## src/rtl/be_pkg.sv

```systemverilog
// Shared opcodes, access-size encoding and byte-enable constants for the MEM-stage
// byte-enable generator.
package be_pkg;

    localparam logic [5:0] OP_SW = 6'b101011;
    localparam logic [5:0] OP_SH = 6'b101001;
    localparam logic [5:0] OP_SB = 6'b101000;

    typedef enum logic [1:0] {
        ACC_NONE,
        ACC_BYTE,
        ACC_HALF,
        ACC_WORD
    } acc_size_e;

    localparam logic [3:0] BYTEEN_NONE = 4'b0000;
    localparam logic [3:0] BYTEEN_ALL  = 4'b1111;

endpackage

```

## src/rtl/be_decode.sv

```systemverilog
// Store-opcode decoder: maps IR_M[31:26] to the access size of the memory write.
module be_decode
    import be_pkg::*;
(
    input  logic [5:0] opcode,
    output acc_size_e  acc_size
);

    always_comb begin
        acc_size = ACC_NONE;
        case (opcode)
            OP_SW:   acc_size = ACC_WORD;
            OP_SH:   acc_size = ACC_HALF;
            OP_SB:   acc_size = ACC_BYTE;
            default: acc_size = ACC_NONE;
        endcase
    end

endmodule

```

## src/rtl/be_unit.sv

```systemverilog
// MEM-stage byte-enable and lane-aligned write-data generator.
// Optional alignment checking (misalign / misalign_sticky) under macro BE_ALIGN_CHECK_EN.
module be_unit
    import be_pkg::*;
(
    input  logic        clk,
    input  logic        reset,
    input  logic [31:0] IR_M,
    input  logic [31:0] MemAddr,
    input  logic [31:0] WD_M,
    output logic [3:0]  m_data_byteen,
    output logic [31:0] m_data_wdata
`ifdef BE_ALIGN_CHECK_EN
    ,
    output logic        misalign,
    output logic        misalign_sticky
`endif
);

    acc_size_e  acc_size;
    logic [3:0] lane_mask;

    // Only the opcode field and the low address bits take part in the decode.
    logic unused_bits;
    assign unused_bits = ^{clk, IR_M[25:0], MemAddr[31:2]};

    be_decode u_decode (
        .opcode   (IR_M[31:26]),
        .acc_size (acc_size)
    );

    always_comb begin
        lane_mask    = BYTEEN_NONE;
        m_data_wdata = '0;
        case (acc_size)
            ACC_WORD: begin
                lane_mask    = BYTEEN_ALL;
                m_data_wdata = WD_M;
            end
            ACC_HALF: begin
                lane_mask    = MemAddr[1] ? 4'b1100 : 4'b0011;
                m_data_wdata = {2{WD_M[15:0]}};
            end
            ACC_BYTE: begin
                lane_mask    = 4'b0001 << MemAddr[1:0];
                m_data_wdata = {4{WD_M[7:0]}};
            end
            default: begin
                lane_mask    = BYTEEN_NONE;
                m_data_wdata = '0;
            end
        endcase
    end

`ifdef BE_ALIGN_CHECK_EN
    always_comb begin
        misalign = 1'b0;
        case (acc_size)
            ACC_WORD: misalign = (MemAddr[1:0] != 2'b00);
            ACC_HALF: misalign = MemAddr[0];
            default:  misalign = 1'b0;
        endcase
    end

    assign m_data_byteen = (reset || misalign) ? BYTEEN_NONE : lane_mask;

    always_ff @(posedge clk) begin
        if (reset) begin
            misalign_sticky <= 1'b0;
        end else if (misalign) begin
            misalign_sticky <= 1'b1;
        end
    end
`else
    assign m_data_byteen = reset ? BYTEEN_NONE : lane_mask;
`endif

endmodule

```

## config.mk

```make
export PLATFORM = ihp-sg13g2
export DESIGN_NAME = be_unit
export DESIGN_NICKNAME = d
export VERILOG_FILES = /design/src/rtl/be_pkg.sv /design/src/rtl/be_decode.sv /design/src/rtl/be_unit.sv
export SDC_FILE = /design/constraint.sdc
export NUM_CORES = 1
export LEC_CHECK = 0
export BUFFER_PORTS_ARGS = -buffer_cell sg13g2_buf_2
export CAP_MARGIN = 0
export CORE_AREA = 20 20 83 86
export DETAILED_ROUTE_END_ITERATION = 12
export DIE_AREA = 0 0 103 106
export PLACE_DENSITY = 0.76
export SLEW_MARGIN = 10
export SYNTH_ARGS = -nofsm -noshare
export SYNTH_HDL_FRONTEND = slang
export SYNTH_SLANG_ARGS = --single-unit
```

## constraint.sdc

```tcl
create_clock -name vclk -period 0.8
set_input_delay 0.08 -clock vclk [all_inputs]
set_output_delay 0.08 -clock vclk [all_outputs]
set_load 0.01 [all_outputs]
```

==> results.md, run 1 <==
* Post-synth design cell area at ~950 µm²
* P&R area growth vs syn at 101%
* Crit path launch type: input pin
* Most instantiated library cell after synthesis: nor2_1
* Simple-gate share of the synthesized area at roughly 39%
* Place WS at -0.0363 ns
* Core ar. at around 3800 µm²
* Mux cell area share after synthesis at about 15%
* Seq/Total Area, Yosys at 0%
* Count of input and output buffers at between 70 and 80
* Tap Cells at 0
* Hold Crit Depth at 3
* Net count after synthesis at between 150 and 200
* Commonest cells in the synthesized netlist: nor2_1 (25), a22oi_1 (24), and2_1 (9)
* Largest net degree at the start of global routing at 9
* Worst vdd ir at between 0.0008 and 0.0009 V
* Period utilization at 101%
* Total track usage at between 5 and 6%
* Syn Inst Count at 90
* Post-detailed-routing wire length at ~4700 µm
* CP Class: in -> out
* DRT Pass-1 Iters at 4
* Gpl congestion at between 0.6 and 0.7
* Number of global-route vias before repair at 990
* Rel. slew slack at 92.9%
* WP data arrival at 0.73 ns
* Sequential Power Share at 0%
* Fmax at 1230 MHz
* Chip width at 103 µm
* LEAKAGE at 130 nW
* Mean post-synth cell area at about 11 µm²
* Power, Total at about 0.28 mW
* P_seq at 0 mW
* Seq Cell Count at 0
* Final instance area at around 1900 µm²
* Layout Utilization at roughly 50%
* Row cnt at 16
* Max-cap viol count at 0
* RSZ-0062 raised after global routing: true
* GRT overflow at 0
* Placed Area at between 1500 and 2000 µm²
* Post-synthesis cell type count at 17
* Post-synthesis compound-gate area fraction at between 20% and 30%
* Clock buffer cells at 0
* Vias/cell at roughly 5.3
* Top cells by area, synth: a22oi_1 (28%), nor2_1 (19%), mux2_1 (15%)
* Required time of the critical path at 0.72 ns
* Antenna Cells at 0
* XOR/XNOR share of the synthesized area at 0%
* CP Max Fanout at 8
* Hold WS at between 0.3 and 0.4 ns
* Power Density at 150 nW/µm²
* Synth top area share at between 20% and 30%
* Fraction of layout cells with a size suffix above 1 at between 50 and 60%
* Setup TNS at -0.0183 ns
* Part of the power in combinational logic at 100.0%
* CTS Hold Bufs at 0
* Drt first-iter violations at 45
* Status: finished, violations left
* Max-fanout violation count at 0
* Remaining antenna violation count at 0
* Fin crit period at a little over 0.8 ns
* Hold WC Path Type: in -> out
* Synth Warn # at 0
* Initial core utilization at about a quarter
* Cell taking the most area after synthesis: a22oi_1
* Worst-Margin Slew at about 0.18 ns
* # nets final at roughly 280
* Drt drc at 0
* Register Area at 0 µm²
* Critical path capture point type: output port
* Die H at 106 µm
* Psw at roughly 0.12 mW
* IO Count at around 130
* Switching share of power at about 44%
* Global-route wire length before repair at 6540 µm
* Initial antenna violation count at 0
* Failing checks: negative setup slack
* Final Max Tran Viols at 0
* Hold Violations, Final at 0
* Worst setup margin at -0.0105 ns
* DP Cell Count at 175
* Final HPWL DP at between 4000 and 5000 µm
* Largest family of logic cells by synthesized area: simple AND/OR/NAND/NOR gates
* Pwr top: combinational cells
* Final Non-Filler Cells at roughly 180
* Total number of vias at between 900 and 1000
* Die ar. at around 11000 µm²
* Cell Int Power at approximately 0.16 mW
* Final setup viols at 4
* Combinational gate power at ~0.29 mW
* Routed len/inst at around 27 µm
-- power by group through the flow --
| stage | Combinational (mW) | Clock [mW] | Sequential, mW |
|---|---|---|---|
| after global routing | 0.304 | 0 | 0 |
| after CTS | 0.247 | 0 | 0 |
| after detailed placement | 0.245 | 0 | 0 |
| after global placement | 0.242 | 0 | 0 |
| after floorplan | 0.119 | 0 | 0 |
-- per-layer routing --
metal | routed length, µm | global-route usage, %
Metal5 | 0 | 0
Metal2 | 1960 | 10.6
Metal3 | 2720 | 11.1
Metal4 | 21 | 0
-- final timing paths --
kind,startpoint,end,slack (ns)
setup / recovery,IR_M[29],m_data_byteen[2],-0.01
hold / removal,WD_M[7],m_data_wdata[7],0.38
-- cell families (layout without fill, tap and decap cells) --
logic type | after synthesis | after routing
AOI/OAI and AO/OA | 26 | 26
muxes | 8 | 8
and+or+nand+nor | 44 | 44
buffers and inverters | 12 | 98
-- cell type report --
| class | instances | area (µm²) |
|---|---|---|
| fillers | 255 | 1870 |
| repair buffers | 95 | 1010 |
| multi-input cells | 78 | 876 |
| inverters | 3 | 16.3 |
-- cells in the final DEF (no fill, tap or decap) --
cell      instances
nor2b_1           1
a21oi_1           2
buf_4             3
nand2b_1          1
buf_2            78
nand3_1           1
nor4_2            4
mux2_1            8
and2_1            9
inv_1             3
nor2b_2           1
and4_1            1
nor2_2           11
a22oi_1          24
buf_8             5
buf_16            2
nor2_1           15
buf_1             7
-- critical path, stage by stage --
cell and delay (ns):
buf_8 0.05, nor2b_2 0.10, nand3_1 0.10, buf_4 0.13, nor4_2 0.15, buf_2 0.12
-- timing repair --
action	CTS	global route
pin swaps	1	10
gates resized for setup	2	22
endpoints found under the setup margin	18	28
setup buffers	0	1
(Power assumes the default switching activity.)
==> run 2: changes to the inputs <==
GPL_TIMING_DRIVEN = 0   (was default)
==> results.md, run 2 (same netlist as run 1, synthesis figures left out) <==
* Commonest non-fill, non-tap cell in the layout: buf_2
* Max incr delay on CP at 0.12 ns (-0.03 ns)
* Worst vdd ir at 0.00129 V (+56%)
* Worst-Margin Slew at 0.137 ns (-0.0408 ns)
* Global-route wire length before repair at 7900 µm (+21%)
* Total track usage at 6.65% (+1.2 points)
* Fin crit period at 0.924 ns (+0.113 ns)
* Combinational gate power at 0.360 mW (+26%)
* DRT Pass-1 Iters at 4 (unchanged)
* Top sig layer: Metal4
* Rel. slew slack at 94.5% (+1.6 points)
* Hold WC Path Type: in -> out
* Max-cap viol count at 0 (unchanged)
* Drt drc at 0 (unchanged)
* Part of the power in combinational logic at 100.0% (about the same)
* P&R area growth vs syn at 136%
* WP data arrival at 0.84 ns (+0.11 ns)
* Pwr top: combinational cells
* Final Max Tran Viols at 0 (unchanged)
* Cell Int Power at 0.211 mW (+32%)
* Power Density at 161 nW/µm² (+7.3%)
* RSZ-0062 raised after global routing: true
* CP max stage cell: buf_4
* Number of global-route vias before repair at 1074 (+8.5%)
* Final setup viols at 34 (+30)
* Vias/cell at 5.67 (+6.3%)
* Drt first-iter violations at 46 (+2.2%)
* Crit path top cell by count: buf_16
* Count of input and output buffers at 77 (unchanged)
* Fillers at 222 (-13%)
* Period utilization at 115% (+14 points)
* Hold WS at 0.362 ns (-0.0209 ns)
* Final Non-Filler Cells at 180 (+2.3%)
* Power, Total at 0.360 mW (+26%)
* Post-detailed-routing wire length at 5630 µm (+20%)
* Initial antenna violation count at 0 (unchanged)
* Chip width at 103 µm (unchanged)
* Die ar. at 10900 µm² (unchanged)
* Metal4 WL post-DR at 89 µm (+320%)
* Antenna Cells at 0 (unchanged)
* Seq Cell Count at 0 (unchanged)
* Required time of the critical path at 0.72 ns (about the same)
* IO Count at 134 (unchanged)
* Initial core utilization at 25.1% (unchanged)
* Row cnt at 16 (unchanged)
* Gpl congestion at 0.611 (-1.3%)
* Sequential Power Share at 0% (unchanged)
* CP Class: in -> out
* Largest net degree at the start of global routing at 9 (unchanged)
* Final HPWL DP at 4320 µm (+6.4%)
* Clock buffer cells at 0 (unchanged)
* Core ar. at 3770 µm² (unchanged)
* CP Max Fanout at 8 (unchanged)
* P_seq at 0 mW
* Cell breakdown of the critical path: buf_16 -> nor2b_2 -> nand3_1 -> buf_4 -> buf_16 -> buf_16 -> buf_16 -> nor2_2 -> buf_2
* Critical path capture point type: output port
* Worst setup margin at -0.124 ns (-0.113 ns)
* Hold Violations, Final at 0 (unchanged)
* Psw at 0.148 mW (+19%)
* Max-fanout violation count at 0 (unchanged)
* LEAKAGE at 121 nW (-6.7%)
* WL Metal3 at 3010 µm (+11%)
* GRT overflow at 0 (unchanged)
* Crit path launch type: input pin
* Fraction of layout cells with a size suffix above 1 at 65.0% (+5.9 points)
* Fmax at 1080 MHz (-12%)
* # nets final at 280 (+1.4%)
* Tap Cells at 0 (unchanged)
* Most frequent cells in the layout: buf_2 (75), a22oi_1 (24), nor2_2 (21), buf_16 (9), and2_1 (9)
* Switching share of power at 41.2% (-2.7 points)
* DP Cell Count at 175 (unchanged)
* Status: finished, violations left
* Routed len/inst at 31.3 µm (+17%)
* Metal2 wire length at 2530 µm (+29%)
* Remaining antenna violation count at 0 (unchanged)
* Failing checks: negative setup slack
* Total number of vias at 1020 (+8.7%)
* Setup TNS at -2.68 ns (-2.66 ns)
* Register Area at 0 µm² (unchanged)
* Die H at 106 µm (unchanged)
run 2: cell type report:
cell class / count / area [µm²] / area share [%]
buffer: 9 / 232 / 10.4
inverter: 3 / 16.3 / 0.729
multi-input combinational: 78 / 880 / 39.3
timing repair buffer: 90 / 1110 / 49.6
run 2: metrics by stage:
step	util [%]	area, µm²	setup WS (ns)
3_3_place_gp	43.6	1650	-0.0506
3_5_place_dp	45.1	1700	-0.323
4_1_cts	55.3	2090	-0.0435
6_report	59.3	2240	-0.124
2_1_floorplan	-	947	0.141
5_1_grt	59.3	2240	-0.154
run 2: what timing repair did:
action / 4_1_cts / 5_1_grt
setup buffers: 3 / 2
resized for setup: 52 / 13
setup endpoints to repair: 31 / 36
hold buffers: 0 / 0
pin swaps: 20 / 6
run 2: power groups by stage:
stage               clock (mW)  combinational [mW]  sequential [mW]
floorplan                    0               0.119                0
global placement             0               0.237                0
detailed placement           0               0.249                0
CTS                          0               0.317                0
global route                 0               0.380                0
run 2: critical path: cells and delay by family:
kind | cells | cell delay [ns]
and+or+nand+nor | 3 | 0.27
buffers and inverters | 6 | 0.49
run 2: layer usage:
metal	global-route usage (%)	vias to the layer above
Metal5	0	-
Metal4	0	0
Metal3	12.1	26
Metal2	14.8	480
Metal1	-	514
run 2: final timing paths:
| kind | start | to | slack (ns) | depth (start not counted) |
|---|---|---|---|---|
| max | IR_M[29] | m_data_wdata[29] | -0.12 | 9 |
| min | reset | m_data_byteen[1] | 0.36 | 3 |
==> run 3: changes to the inputs <==
TNS_END_PERCENT = 50   (was default)
==> results.md, run 3 (same netlist as run 1, synthesis figures left out) <==
* Status: finished, violations left
* Failing checks: negative setup slack
* Switching share of power at 42.9% (+1.7 points)
* CP max stage cell: nor2b_2
* Register Area at 0 µm² (unchanged)
* Max-cap viol count at 0 (unchanged)
* IO Count at 134 (unchanged)
* Final setup viols at 34 (unchanged)
* Die H at 106 µm (unchanged)
* Max-fanout violation count at 0 (unchanged)
* CP Max Fanout at 8 (unchanged)
* Routed len/inst at 30.5 µm (-2.4%)
* Most frequent cells in the layout: buf_2 (76), a22oi_1 (24), nor2_2 (21), and2_1 (9)
* Multi-input logic area at 880 µm² (unchanged)
* Max incr delay on CP at 0.11 ns (about the same)
* Metal2 Track Usage GR at 14.6% (-0.18 points)
* Initial core utilization at 25.1% (unchanged)
* Die ar. at 10900 µm² (unchanged)
* Crit path launch type: input pin
* Vias/cell at 5.55 (-2.1%)
* P_seq at 0 mW
* Combinational gate power at 0.332 mW (-7.8%)
* Number of global-route vias before repair at 1073 (-0.093%)
* Gpl congestion at 0.611 (unchanged)
* RSZ-0062 raised after global routing: true
* CP top delay family: buffers and inverters
* Fmax at 1110 MHz (+2.4%)
* Commonest non-fill, non-tap cell in the layout: buf_2
* Place WS at -0.323 ns (unchanged)
* Cell breakdown of the critical path: buf_16 -> nor2b_2 -> nand3_1 -> buf_4 -> buf_16 -> buf_16 -> buf_16 -> nor2_2 -> buf_2
* Hold Startpoint: reset
* Crit path top cell by count: buf_16
* Tap Cells at 0 (unchanged)
* Seq Cell Count at 0 (unchanged)
* Gr busiest metal: Metal2
* Hold WC Path Type: in -> out
* Row cnt at 16 (unchanged)
* Part of the power in combinational logic at 100.0% (about the same)
* # nets final at 279 (-0.36%)
* Sequential Power Share at 0% (unchanged)
* Required time of the critical path at 0.72 ns (about the same)
* Global-route wire length before repair at 7880 µm (-0.18%)
* Critical path capture point type: output port
* Fin crit period at 0.902 ns (-0.0220 ns)
* Worst setup margin at -0.102 ns (+0.0220 ns)
* Metal3 Use GR at 12.2% (+0.099 points)
* Post-detailed-routing wire length at 5470 µm (-2.9%)
* Total track usage at 6.64% (-0.0096 points)
* Final Max Tran Viols at 0 (unchanged)
* CP Class: in -> out
* Antenna Cells at 0 (unchanged)
* Count of input and output buffers at 77 (unchanged)
* Hold Violations, Final at 0 (unchanged)
* Metal4 Usage GRT at 0% (unchanged)
* Chip width at 103 µm (unchanged)
* Core ar. at 3770 µm² (unchanged)
* Fraction of layout cells with a size suffix above 1 at 65.4% (+0.36 points)
* CTS Hold Bufs at 0 (unchanged)
* Largest net degree at the start of global routing at 9 (unchanged)
* Total number of vias at 993 (-2.6%)
* Remaining antenna violation count at 0 (unchanged)
* Power Density at 156 nW/µm² (-3.1%)
* Fillers at 229 (+3.2%)
* Critical Path Source: IR_M[29]
* Final HPWL DP at 4320 µm (unchanged)
* Psw at 0.143 mW (-3.7%)
* Initial antenna violation count at 0 (unchanged)
* Hold WS at 0.360 ns (-0.00157 ns)
* LEAKAGE at 125 nW (+3.1%)
* Pwr top: combinational cells
* Worst-Margin Slew at 0.133 ns (-0.00365 ns)
* P&R area growth vs syn at 125%
* Rel. slew slack at 94.7% (+0.15 points)
* Worst vdd ir at 0.00110 V (-15%)
* Drt drc at 0 (unchanged)
* Cell Int Power at 0.190 mW (-10%)
* DRT Pass-1 Iters at 4 (unchanged)
* Clock buffer cells at 0 (unchanged)
* WP data arrival at 0.82 ns (-0.02 ns)
* Drt first-iter violations at 64 (+39%)
* Buffers & Inverters on Critical Path at 6 (unchanged)
* Period utilization at 113% (-2.7 points)
* GRT overflow at 0 (unchanged)
[run 3: cell count changes in the layout (fill, tap and decap cells not counted)]
cell / change
buf_4: +2
buf_1: -1
buf_16: -3
buf_2: +1
[run 3: routing by layer]
metal,up-vias,wire length [µm]
Metal2,466,2430
Metal4,0,80
Metal3,15,2960
Metal5,-,0
Metal1,512,-
[run 3: layout make-up]
type / count / area share, %
Multi-Input combinational cell: 78 / 41.2
Buffer: 9 / 10.9
Timing Repair Buffer: 89 / 47.1
Inverter: 3 / 0.765
[run 3: what timing repair did]
item	CTS	global route
setup endpoints to repair	31	36
setup buffers	3	1
pin swaps	18	6
resized for setup	49	9
[run 3: worst paths after layout]
path | depth (start not counted) | to
hold / removal | 3 | m_data_byteen[1]
setup / recovery | 9 | m_data_wdata[19]
[run 3: through the flow]
step	area (µm²)	power, mW	utilization, %	cells	TNS, ns
global route	2130	0.353	56.5	179	-3.42
detailed placement	1700	0.249	45.1	175	-7.24
CTS	2060	0.311	54.6	178	-0.964
global placement	1650	0.237	43.6	167	-0.317
finish	2130	0.332	56.5	179	-2.06
floorplan	947	0.119	-	90	0
[run 3: power by group through the flow]
stage | clock network [mW] | logic [mW] | registers (mW)
after floorplan | 0 | 0.119 | 0
after global placement | 0 | 0.237 | 0
after detailed placement | 0 | 0.249 | 0
after CTS | 0 | 0.311 | 0
after global routing | 0 | 0.353 | 0
